==> src/rtl/iguana_hyper_cfg_init.sv <==
// Boot-time Hyperbus register initialiser: replays a fixed table of writes,
// then passes the upstream register bus straight through.
module iguana_hyper_cfg_init #(
  parameter int unsigned AddrWidth = 48,
  parameter int unsigned DataWidth = 32,
  parameter int unsigned NumInit   = 4,
  parameter logic [(NumInit>0?NumInit:1)-1:0][AddrWidth-1:0] InitAddr = '0,
  parameter logic [(NumInit>0?NumInit:1)-1:0][DataWidth-1:0] InitData = '0
) (
  input  logic                   clk_i,
  input  logic                   rst_i,
  input  logic                   reinit_i,
  input  logic                   slv_valid_i,
  input  logic                   slv_write_i,
  input  logic [AddrWidth-1:0]   slv_addr_i,
  input  logic [DataWidth-1:0]   slv_wdata_i,
  input  logic [DataWidth/8-1:0] slv_wstrb_i,
  output logic                   slv_ready_o,
  output logic [DataWidth-1:0]   slv_rdata_o,
  output logic                   slv_error_o,
  output logic                   mst_valid_o,
  output logic                   mst_write_o,
  output logic [AddrWidth-1:0]   mst_addr_o,
  output logic [DataWidth-1:0]   mst_wdata_o,
  output logic [DataWidth/8-1:0] mst_wstrb_o,
  input  logic                   mst_ready_i,
  input  logic [DataWidth-1:0]   mst_rdata_i,
  input  logic                   mst_error_i,
  output logic                   init_done_o,
  output logic                   init_error_o
);

  localparam int unsigned IdxW = (NumInit > 1) ? $clog2(NumInit) : 1;
  localparam logic [IdxW-1:0] IdxLast =
    IdxW'((NumInit > 0) ? NumInit - 1 : 0);

  typedef enum logic [1:0] {
    IDLE = 2'd0,
    INIT = 2'd1,
    DONE = 2'd2
  } state_e;

  state_e          state_q, state_d;
  logic [IdxW-1:0] idx_q, idx_d;
  logic            err_q, err_d;

  always_ff @(posedge clk_i or posedge rst_i) begin
    if (rst_i) begin
      state_q <= IDLE;
      idx_q   <= '0;
      err_q   <= 1'b0;
    end else begin
      state_q <= state_d;
      idx_q   <= idx_d;
      err_q   <= err_d;
    end
  end

  always_comb begin
    state_d     = state_q;
    idx_d       = idx_q;
    err_d       = err_q;
    mst_valid_o = 1'b0;
    mst_write_o = 1'b0;
    mst_addr_o  = '0;
    mst_wdata_o = '0;
    mst_wstrb_o = '0;
    slv_ready_o = 1'b0;
    slv_rdata_o = '0;
    slv_error_o = 1'b0;
    unique case (state_q)
      IDLE: begin
        idx_d   = '0;
        state_d = (NumInit > 0) ? INIT : DONE;
      end
      INIT: begin
        mst_valid_o = 1'b1;
        mst_write_o = 1'b1;
        mst_addr_o  = InitAddr[idx_q];
        mst_wdata_o = InitData[idx_q];
        mst_wstrb_o = '1;
        if (mst_ready_i) begin
          if (mst_error_i) err_d = 1'b1;
          if (idx_q == IdxLast) begin
            state_d = DONE;
            idx_d   = '0;
          end else begin
            idx_d = idx_q + IdxW'(1);
          end
        end
      end
      DONE: begin
        mst_valid_o = slv_valid_i;
        mst_write_o = slv_write_i;
        mst_addr_o  = slv_addr_i;
        mst_wdata_o = slv_wdata_i;
        mst_wstrb_o = slv_wstrb_i;
        slv_ready_o = mst_ready_i;
        slv_rdata_o = mst_rdata_i;
        slv_error_o = mst_error_i;
        // Only replay between upstream transfers so none is torn.
        if (reinit_i && !slv_valid_i) begin
          state_d = IDLE;
          err_d   = 1'b0;
        end
      end
      default: state_d = IDLE;
    endcase
  end

  assign init_done_o  = (state_q == DONE);
  assign init_error_o = err_q;

endmodule

==> config.mk <==
export PLATFORM = ihp-sg13g2
export DESIGN_NAME = iguana_hyper_cfg_init
export DESIGN_NICKNAME = d
export VERILOG_FILES = /design/src/rtl/iguana_hyper_cfg_init.sv
export SDC_FILE = /design/constraint.sdc
export NUM_CORES = 1
export LEC_CHECK = 0
export BUFFER_PORTS_ARGS = -buffer_cell sg13g2_buf_2
export CORE_AREA = 30 30 110 113
export CTS_CLUSTER_DIAMETER = 150
export CTS_CLUSTER_SIZE = 8
export DETAILED_ROUTE_END_ITERATION = 10
export DIE_AREA = 0 0 140 143
export PLACE_DENSITY_LB_ADDON = 0.12
export SKIP_LAST_GASP = 1
export SLEW_MARGIN = 20
export SYNTH_ARGS = -nofsm -noshare
export SYNTH_HDL_FRONTEND = slang
export SYNTH_SLANG_ARGS = --single-unit
==> constraint.sdc <==
create_clock -name clk_i -period 1.63 [get_ports clk_i]
set_input_delay 0 -clock clk_i [delete_from_list [all_inputs] [get_ports clk_i]]
set_output_delay 0 -clock clk_i [all_outputs]
set_load 0.01 [all_outputs]
==> flow_summary.toml, run 1 <==
[status]
status = "finished clean"

[run]
drv_cap = 0

[global_routing]
grt_pass1_wl_um = 18100
grt_pass1_vias = 1845
grt_max_degree = 9
grt.overflow.total = 0
antenna_found_initial = 0
track_usage = 0.0901

[synthesis]
synthFlopType = "dfrbpq_1"
syn_area_per_cell_um2 = 11.4
synth_top_area_share = 0.565
ys_seq_elements = 5
synth_nets = 286
yosys.area.top_type = "and2_1"
synthDistinctLibCells = 15
synth_area_um2 = 1860
yosysSeqAreaShare = 0.132
synthTopCellsByArea = "and2_1, dfrbpq_1, buf_8"
yosysWarnings = 1
synth_cells = 163

[clock_network]
ctsHoldBuffers = 0
clock_latency_ns = 0.16
cts_resized = 0
cts.clk_slew.worst_paths_ns = 0.03
h-tree-depth = 1
cts_made_buffers = 3
cts_tree = "done"
cts_setup_buffers = 0
cts_sinks = 5
cts_buffer_depth = 2
cts-root-buf = "buf_4"

[drt]
drtIter0Drc = 97
antenna_left = 0
first_pass_iters = 4
top_layer = "Metal4"
dr_wl_metal4_um = 76
drt-metal2-wl_um = 8250
drc = 0
route.metal3.wl_um = 5970
via_count = 1860
routed_wl_um = 14300
wire_per_inst_um = 34.3
vias_per_cell = 4.46

[layout]
finalNonFillerCells = 417
multi_input_area_um2 = 1300
layout.nets = 541
diodes = 0
fillCellCount = 382
ff_latch_area_um2 = 245
utilization = 0.629
layout-drive-gt1-share = 0.597
syn_to_final_growth_pct = 114

[floorplan]
initial_core_util = 0.294
taps = 0
coreArea_um2 = 6330
fp.dieW_um = 140
die_y_um = 143
ioPinCount = 245
rows = 21
dieArea_um2 = 20000

[sta]
period_share = 0.795
fmax_ghz = 0.772
finalMaxSlewViolations = 0
rsz0062_at_grt = "no"
finalSetupTns_ns = 0
finalClockSkew_ns = 0.000765
slew_headroom = 0.939
min_period_ns = 1.30
finalSetupViolCount = 0
whs_ns = 0.0562
hold_viol = 0
drv_fanout = 0
max_slew.worst_pin.slew_ns = 0.152

[placement]
place_inst = 413
place.gp.congestion = 0.659
port_buffers = 244
post-dp-hpwl_um = 13400

[critical_path]
crit_path_max_fanout = 8
crit_chain = "nor2b_2, buf_1, buf_1, buf_1, and2_1, buf_2"
start_kind = "flop"
critPathArrivalTime_ns = 1.30
path_common_cell = "buf_1"
endpoint_kind = "output port"
crit_buf_inv = 4
slowest_stage = "dfrbpq_1"
cp_data_required_time_ns = 1.63
path_delay_family = "buffers and inverters"
crit_path_max_incr_delay_ns = 0.24
path_class = "reg2out"

[power]
seq_power_share = 0.303
power.switching_uw = 269
clockPowerShare = 0.128
power.share.combinational = 0.569
p_int_uw = 540
p_per_area_nw_per_um2 = 204
switching_share = 0.333
irDropWorstVdd_mv = 4.79
p_leak_uw = 0.178

[min_path]
hold_class = "in2reg"
[tightest hold or removal path: cells and delay by family]
kind | cells | cell delay (ns)
simple gates | 2 | 0.11
buf+inv | 1 | 0.06
[final cells by class]
type,instances,area share
clock buffer,3,0.0110
clock inverter,1,0.00137
inverter,5,0.00685
multi-input combinational,139,0.326
sequential,5,0.0616
timing repair buffer,264,0.593
[placed cells by master (no fill, tap or decap)]
cell type / Yosys / final
a22oi_1: 1 / 1
nand2_1: 3 / 3
mux2_1: 1 / 1
buf_2: 4 / 244
inv_1: 5 / 6
nand3_1: 2 / 2
and2_1: 116 / 116
a21o_1: 6 / 6
o21ai_1: 6 / 6
nor2b_2: 2 / 2
a21oi_1: 1 / 1
nand2b_1: 1 / 1
dfrbpq_1: 5 / 5
buf_4: 0 / 3
buf_1: 0 / 20
[kinds of logic (layout without fill, tap and decap cells)]
group	Yosys count	after routing	synth area share
and+or+nand+nor	124	124	0.605
buffers and inverters	19	273	0.173
AOI/OAI and AO/OA	14	14	0.0809
DFF	5	5	0.132
muxes	1	1	0.00975
[stage by stage]
stage	total power, uW	cell area (um^2)	setup slack [ns]
3_3_place_gp	705	3930	0.576
5_1_grt	861	3980	0.212
3_5_place_dp	710	3930	0.506
4_1_cts	818	3980	0.326
6_report	809	3980	0.335
2_1_floorplan	474	1860	0.910
[metal layers]
layer / track usage / vias to the layer above
Metal5: 0 / -
Metal4: 0 / 0
Metal3: 0.139 / 16
Metal2: 0.234 / 842
Metal1: - / 1002
[cell usage after synthesis, types with 2 or more instances]
library cell,number
a21o_1,6
and2_1,116
buf_2,4
buf_8,9
dfrbpq_1,5
inv_1,5
nand2_1,3
nand3_1,2
nor2b_2,2
o21ai_1,6
[registers in the layout, summed over array words and instances, names as in the netlist]
signal	cells
idx_q	2
state_q	2
init_error_o	1
[power by group through the flow]
stage,clock (uW),sequential (uW),combinational [uW]
2_1_floorplan,0,239,235
3_3_place_gp,0,245,460
3_5_place_dp,0,247,463
4_1_cts,107,245,465
5_1_grt,114,248,499
6_report,103,245,461
[final timing paths]
path,start,end,slack (ns),cells past startpoint
min,mst_error_i,init_error_o,0.06,3
min reg2reg,idx_q[1],idx_q[1],0.32,1
max reg2reg,state_q[1],state_q[1],0.81,4
max,state_q[1],mst_addr_o[45],0.33,6
max in group asynchronous,rst_i,state_q[0],1.47,2
min in group asynchronous,rst_i,init_error_o,0.14,2
Note: power is estimated with default switching activity, not from simulation.
==> inputs of run 2 (changes only) <==
--- a/config.mk
+++ b/config.mk
@@ -6,11 +6,11 @@
 export NUM_CORES = 1
 export LEC_CHECK = 0
 export BUFFER_PORTS_ARGS = -buffer_cell sg13g2_buf_2
-export CORE_AREA = 30 30 110 113
+export CORE_AREA = 30 30 113 116
 export CTS_CLUSTER_DIAMETER = 150
 export CTS_CLUSTER_SIZE = 8
 export DETAILED_ROUTE_END_ITERATION = 10
-export DIE_AREA = 0 0 140 143
+export DIE_AREA = 0 0 143 146
 export PLACE_DENSITY_LB_ADDON = 0.12
 export SKIP_LAST_GASP = 1
 export SLEW_MARGIN = 20
==> constraint.sdc (replaced) <==
create_clock -name clk_i -period 1.3 [get_ports clk_i]
set_input_delay 0 -clock clk_i [delete_from_list [all_inputs] [get_ports clk_i]]
set_output_delay 0 -clock clk_i [all_outputs]
set_load 0.01 [all_outputs]
==> run 2 against run 1 <==
Worst setup slack got worse by 0.24 ns. Total power up 26%. Die area is 4.3% higher. Critical endpoint is now mst_addr_o[24]. Sequential cell count stayed put. Sequential share of layout area barely moved. Critical path type unchanged. First-iteration DRC count is 13% lower. Critical path depth unchanged. Clock power rose by 27%.
==> flow_summary.toml, run 2 (synthesis gave the netlist of run 1 again) <==
[status]
status = "finished clean"

[clock_network]
cts_sinks = 5
cts.clk_slew.worst_paths_ns = 0.03
h-tree-depth = 1
cts-root-buf = "buf_4"
cts_tree = "done"
clock_latency_ns = 0.16
cts_buffer_depth = 2
cts_made_buffers = 3
cts_setup_buffers = 0

[floorplan]
initial_core_util = 0.271
taps = 0
ioPinCount = 245
coreArea_um2 = 6870
fp.dieW_um = 143
die_y_um = 146
dieArea_um2 = 20900
rows = 22

[layout]
layout-drive-gt1-share = 0.602
syn_to_final_growth_pct = 115
finalNonFillerCells = 417
diodes = 0
final_cell_area_um2 = 3990
mostFrequentLayoutCell = "buf_2"
fillCellCount = 437
layout.nets = 541
multi_input_area_um2 = 1300
final_cell_mix = "buf_2, and2_1, buf_1"
ff_latch_area_um2 = 245

[global_routing]
grt_pass1_wl_um = 17200
grt.overflow.total = 0
antenna_found_initial = 0
track_usage = 0.0823
grt_max_degree = 9
grt_pass1_vias = 1727

[critical_path]
reg2reg_slack_ns = 0.42
crit_buf_inv = 4
slowest_stage = "dfrbpq_1"
path_class = "reg2out"
path_delay_family = "buffers and inverters"
ff2ff_path_depth = 4
cp_data_required_time_ns = 1.30
critPathArrivalTime_ns = 1.21
rr_startpoint = "state_q[1]"
crit_chain = "nor2b_2, buf_8, buf_1, buf_1, and2_1, buf_2"
endpoint_kind = "output port"
crit_path_max_incr_delay_ns = 0.25
start_kind = "flop"
critPathCapture = "mst_addr_o[24]"
critPathLaunch = "state_q[1]"
path_common_cell = "buf_1"
r2r-end = "state_q[1]"
cp.depth = 6
crit_path_max_fanout = 8

[drt]
first_pass_iters = 4
via_count = 1838
route.metal3.wl_um = 6130
antenna_left = 0
dr_wl_metal4_um = 144
vias_per_cell = 4.41
routed_wl_um = 13800
drc = 0
drt-metal2-wl_um = 7580
drtIter0Drc = 84
wire_per_inst_um = 33.2

[power]
p_int_uw = 680
p_per_area_nw_per_um2 = 255
switching_share = 0.333
clockPowerShare = 0.129
p_leak_uw = 0.208
power_uw = 1020
power.switching_uw = 339
seq_power_share = 0.302
power.share.combinational = 0.569
irDropWorstVdd_mv = 2.48

[sta]
drv_fanout = 0
finalSetupTns_ns = 0
finalClockSkew_ns = 0.00258
period_share = 0.929
finalSetupViolCount = 0
finalMaxSlewViolations = 0
hold_viol = 0
slew_headroom = 0.936
max_slew.worst_pin.slew_ns = 0.162
min_period_ns = 1.21
rsz0062_at_grt = "no"
whs_ns = 0.0582
fmax_ghz = 0.828

[placement]
post_dp_cell_area_um2 = 3940
place.gp.congestion = 0.635
port_buffers = 244
place_inst = 413
post-dp-hpwl_um = 13000

[run]
drv_cap = 0

[min_path]
hold_class = "in2reg"
-- run 2: changes by cell type in the layout (fill, tap and decap cells not counted) --
cell	delta
buf_1	-2
buf_8	+1
buf_2	+1
-- run 2: metal layers --
metal,track usage,vias up,part of all wire
Metal2,0.205,821,0.55
Metal5,0,-,0
Metal1,-,1001,-
Metal3,0.131,16,0.44
Metal4,0,0,0.010
-- run 2: metrics by stage --
| stage | util | setup WS, ns |
|---|---|---|
| 4_1_cts | 0.581 | 0.0736 |
| 6_report | 0.582 | 0.0924 |
| 3_5_place_dp | 0.574 | 0.251 |
| 3_3_place_gp | 0.574 | 0.320 |
| 2_1_floorplan | - | 0.580 |
| 5_1_grt | 0.582 | 0.00337 |
-- run 2: worst min path at each step --
stage	start	endpoint	slack, ns	depth (start not counted)
after floorplan	slv_addr_i[0]	mst_addr_o[0]	0.07	1
after global placement	slv_addr_i[13]	mst_addr_o[13]	0.20	3
after detailed placement	slv_wdata_i[17]	mst_wdata_o[17]	0.20	3
after CTS	mst_error_i	init_error_o	0.06	3
after global routing	mst_error_i	init_error_o	0.06	3
final	mst_error_i	init_error_o	0.06	3
-- run 2: area by class of cell --
type,instances,area share
multi-input combinational,139,0.324
sequential,5,0.0613
clock buffer,3,0.0109
clock inverter,1,0.00136
inverter,5,0.00682
timing repair buffer,264,0.595
-- run 2: repair_timing --
| item | 4_1_cts | 5_1_grt |
|---|---|---|
| hold buffers | 0 | 0 |
| resized for setup | 0 | 1 |
| endpoints found under the setup margin | 0 | 2 |
| endpoints found under the hold margin | 0 | 0 |
-- run 2: power groups by stage --
stage          sequential [uW]  combinational, uW  clock (uW)
2_1_floorplan              300                295           0
3_3_place_gp               308                583           0
3_5_place_dp               312                583           0
4_1_cts                    308                587         133
5_1_grt                    315                632         144
6_report                   308                580         131
-- run 2: worst min-delay path: stages --
cell,delay (ns)
buf_2,0.06
nand3_1,0.05
nand3_1,0.07
==> inputs of run 3 (changes only) <==
--- a/config.mk
+++ b/config.mk
@@ -5,12 +5,13 @@
 export SDC_FILE = /design/constraint.sdc
 export NUM_CORES = 1
 export LEC_CHECK = 0
+export ABC_AREA = 1
 export BUFFER_PORTS_ARGS = -buffer_cell sg13g2_buf_2
-export CORE_AREA = 30 30 113 116
+export CORE_AREA = 30 30 115 118
 export CTS_CLUSTER_DIAMETER = 150
 export CTS_CLUSTER_SIZE = 8
 export DETAILED_ROUTE_END_ITERATION = 10
-export DIE_AREA = 0 0 143 146
+export DIE_AREA = 0 0 145 148
 export PLACE_DENSITY_LB_ADDON = 0.12
 export SKIP_LAST_GASP = 1
 export SLEW_MARGIN = 20
==> run 3 against run 2 <==
Worst setup slack improved by 0.096 ns. Critical path depth unchanged. Die area increased by 2.8%. Clock skew increased by 0.0020 ns. Sequential power increased by 3%. Synthesized cell count increased by 0.61%. Clock-buffer cell count unchanged. Global-route usage increased by 0.22 points. Total power increased by 24%. Highest routed layer unchanged.
==> flow_summary.toml, run 3 <==
[drt]
drc = 0
via_count = 1850
wire_per_inst_um = 34.2
drtIter0Drc = 122
first_pass_iters = 4
antenna_left = 0
vias_per_cell = 4.43
routed_wl_um = 14300

[synthesis]
synth_top_area_share = 0.295
ys_seq_elements = 5
yosysMostFrequentCell = "nor2b_1"
synth_cells = 164
synthTopCellsByArea = "nor2b_2, nor2b_1, buf_16"
synthFlopType = "dfrbpq_1"
syn_area_per_cell_um2 = 12.8
synthDistinctLibCells = 20
yosysWarnings = 1
yosys.area.top_type = "nor2b_2"
yosysSeqAreaShare = 0.116
synth_area_um2 = 2110
synth_commonest_cells = "nor2b_1, nor2b_2"
synth_nets = 287

[critical_path]
crit_buf_inv = 4
crit_chain = "inv_4, nand2_2, buf_1, buf_1, nor2b_2, buf_2"
crit_path_max_fanout = 8
slowest_stage = "buf_1"
rr_startpoint = "state_q[0]"
start_kind = "flop"
path_delay_family = "buffers and inverters"
crit_path_max_incr_delay_ns = 0.26
critPathArrivalTime_ns = 1.11
critPathLaunch = "state_q[0]"
path_class = "reg2out"
path_common_cell = "buf_1"
cp_data_required_time_ns = 1.30
endpoint_kind = "output port"

[clock_network]
cts_made_buffers = 3
clock_latency_ns = 0.16
cts_tree = "done"
cts_buffer_depth = 2
cts_setup_buffers = 0
h-tree-depth = 1
cts_sinks = 5
cts-root-buf = "buf_4"
ctsHoldBuffers = 0
cts.clk_slew.worst_paths_ns = 0.03
cts_resized = 0

[floorplan]
fp.dieW_um = 145
rows = 23
initial_core_util = 0.287
die_y_um = 148
dieArea_um2 = 21500
taps = 0
coreArea_um2 = 7340
ioPinCount = 245

[sta]
drv_fanout = 0
max_slew.worst_pin.slew_ns = 0.231
slew_headroom = 0.908
finalMaxSlewViolations = 0
hold_viol = 0
finalSetupViolCount = 0
finalSetupTns_ns = 0
finalClockSkew_ns = 0.00458
min_period_ns = 1.11
rsz0062_at_grt = "no"
whs_ns = 0.0319
fmax_ghz = 0.900
period_share = 0.855

[min_path]
hold_start = "mst_error_i"
hold_class = "in2reg"

[global_routing]
grt_pass1_wl_um = 18400
grt_pass1_vias = 1932
grt.overflow.total = 0
antenna_found_initial = 0
track_usage = 0.0845
grt_max_degree = 9

[layout]
layout.nets = 542
mostFrequentLayoutCell = "buf_2"
final_cell_mix = "buf_2, nor2b_1, nor2b_2, buf_1, inv_1"
utilization = 0.566
diodes = 0
syn_to_final_growth_pct = 97.3
layout-drive-gt1-share = 0.722

[placement]
post-dp-hpwl_um = 13400
place.gp.congestion = 0.653
port_buffers = 244

[status]
status = "finished clean"

[power]
p_leak_uw = 0.235
irDropWorstVdd_mv = 3.49
p_per_area_nw_per_um2 = 304

[run]
drv_cap = 0
-- run 3: changes by cell type after synthesis, sizes merged --
cell and delta:
o21ai -5, inv +3, nand2 +1, nand4 +2, and2 -115, a21oi +3, nor3 +1, buf -1
nor2 +3, a22oi -1, nor2b +112, nand2b -1, mux2 -1
-- run 3: per-layer routing --
layer   global-route usage  wire length [um]  vias up  share of wire
Metal1                   -                 -     1002              -
Metal5                   0                 0        -              0
Metal2               0.202              7490      829           0.52
Metal3               0.141              6630       19           0.46
Metal4             0.00298               153        0          0.011
-- run 3: worst paths after layout --
kind                                    to  slack, ns  cells after the start
setup / recovery           mst_wdata_o[14]       0.19                      6
hold / removal                init_error_o       0.03                      3
setup reg to reg              init_error_o       0.37                      6
hold reg to reg               init_error_o       0.29                      2
max in group asynchronous         idx_q[0]       1.13                      2
min in group asynchronous       state_q[1]       0.15                      2
-- run 3: kinds of logic (layout without fill, tap and decap cells) --
logic type	Yosys count	in the layout	synth area share
compound gates	11	11	0.0577
simple gates	127	127	0.636
buf+inv	21	275	0.190
flops	5	5	0.116
-- run 3: stage by stage --
step | total power [uW] | worst slack (ns) | cell area, um^2 | cells
finish | 1260 | 0.189 | 4160 | 418
CTS | 1270 | 0.171 | 4160 | 418
floorplan | 787 | 0.642 | 2110 | 164
detailed placement | 1130 | 0.342 | 4110 | 414
global route | 1330 | 0.108 | 4160 | 418
global placement | 1130 | 0.391 | 4110 | 414
-- run 3: worst reg2reg max path, delay by kind of cell, from the launching register on --
kind                   cells  stage delay, ns
and+or+nand+nor            2            0.13
DFF                        1            0.22
buffers and inverters      3            0.41
AOI/OAI and AO/OA          1            0.05
-- run 3: cell type report --
type | count | area, um^2
multi-input cells | 138 | 1460
clock inverters | 1 | 5.44
inverters | 8 | 50.8
repair buffers | 263 | 2350
fillers | 457 | 3190
flip-flops and latches | 5 | 245
clock buffers | 3 | 43.5
-- run 3: power breakdown --
part / switching, uW / total (uW) / internal [uW]
Sequential: 36.2 / 318 / 282
Combinational: 381 / 814 / 433
Clock: 43.8 / 130 / 86.3
Total: 461 / 1260 / 801
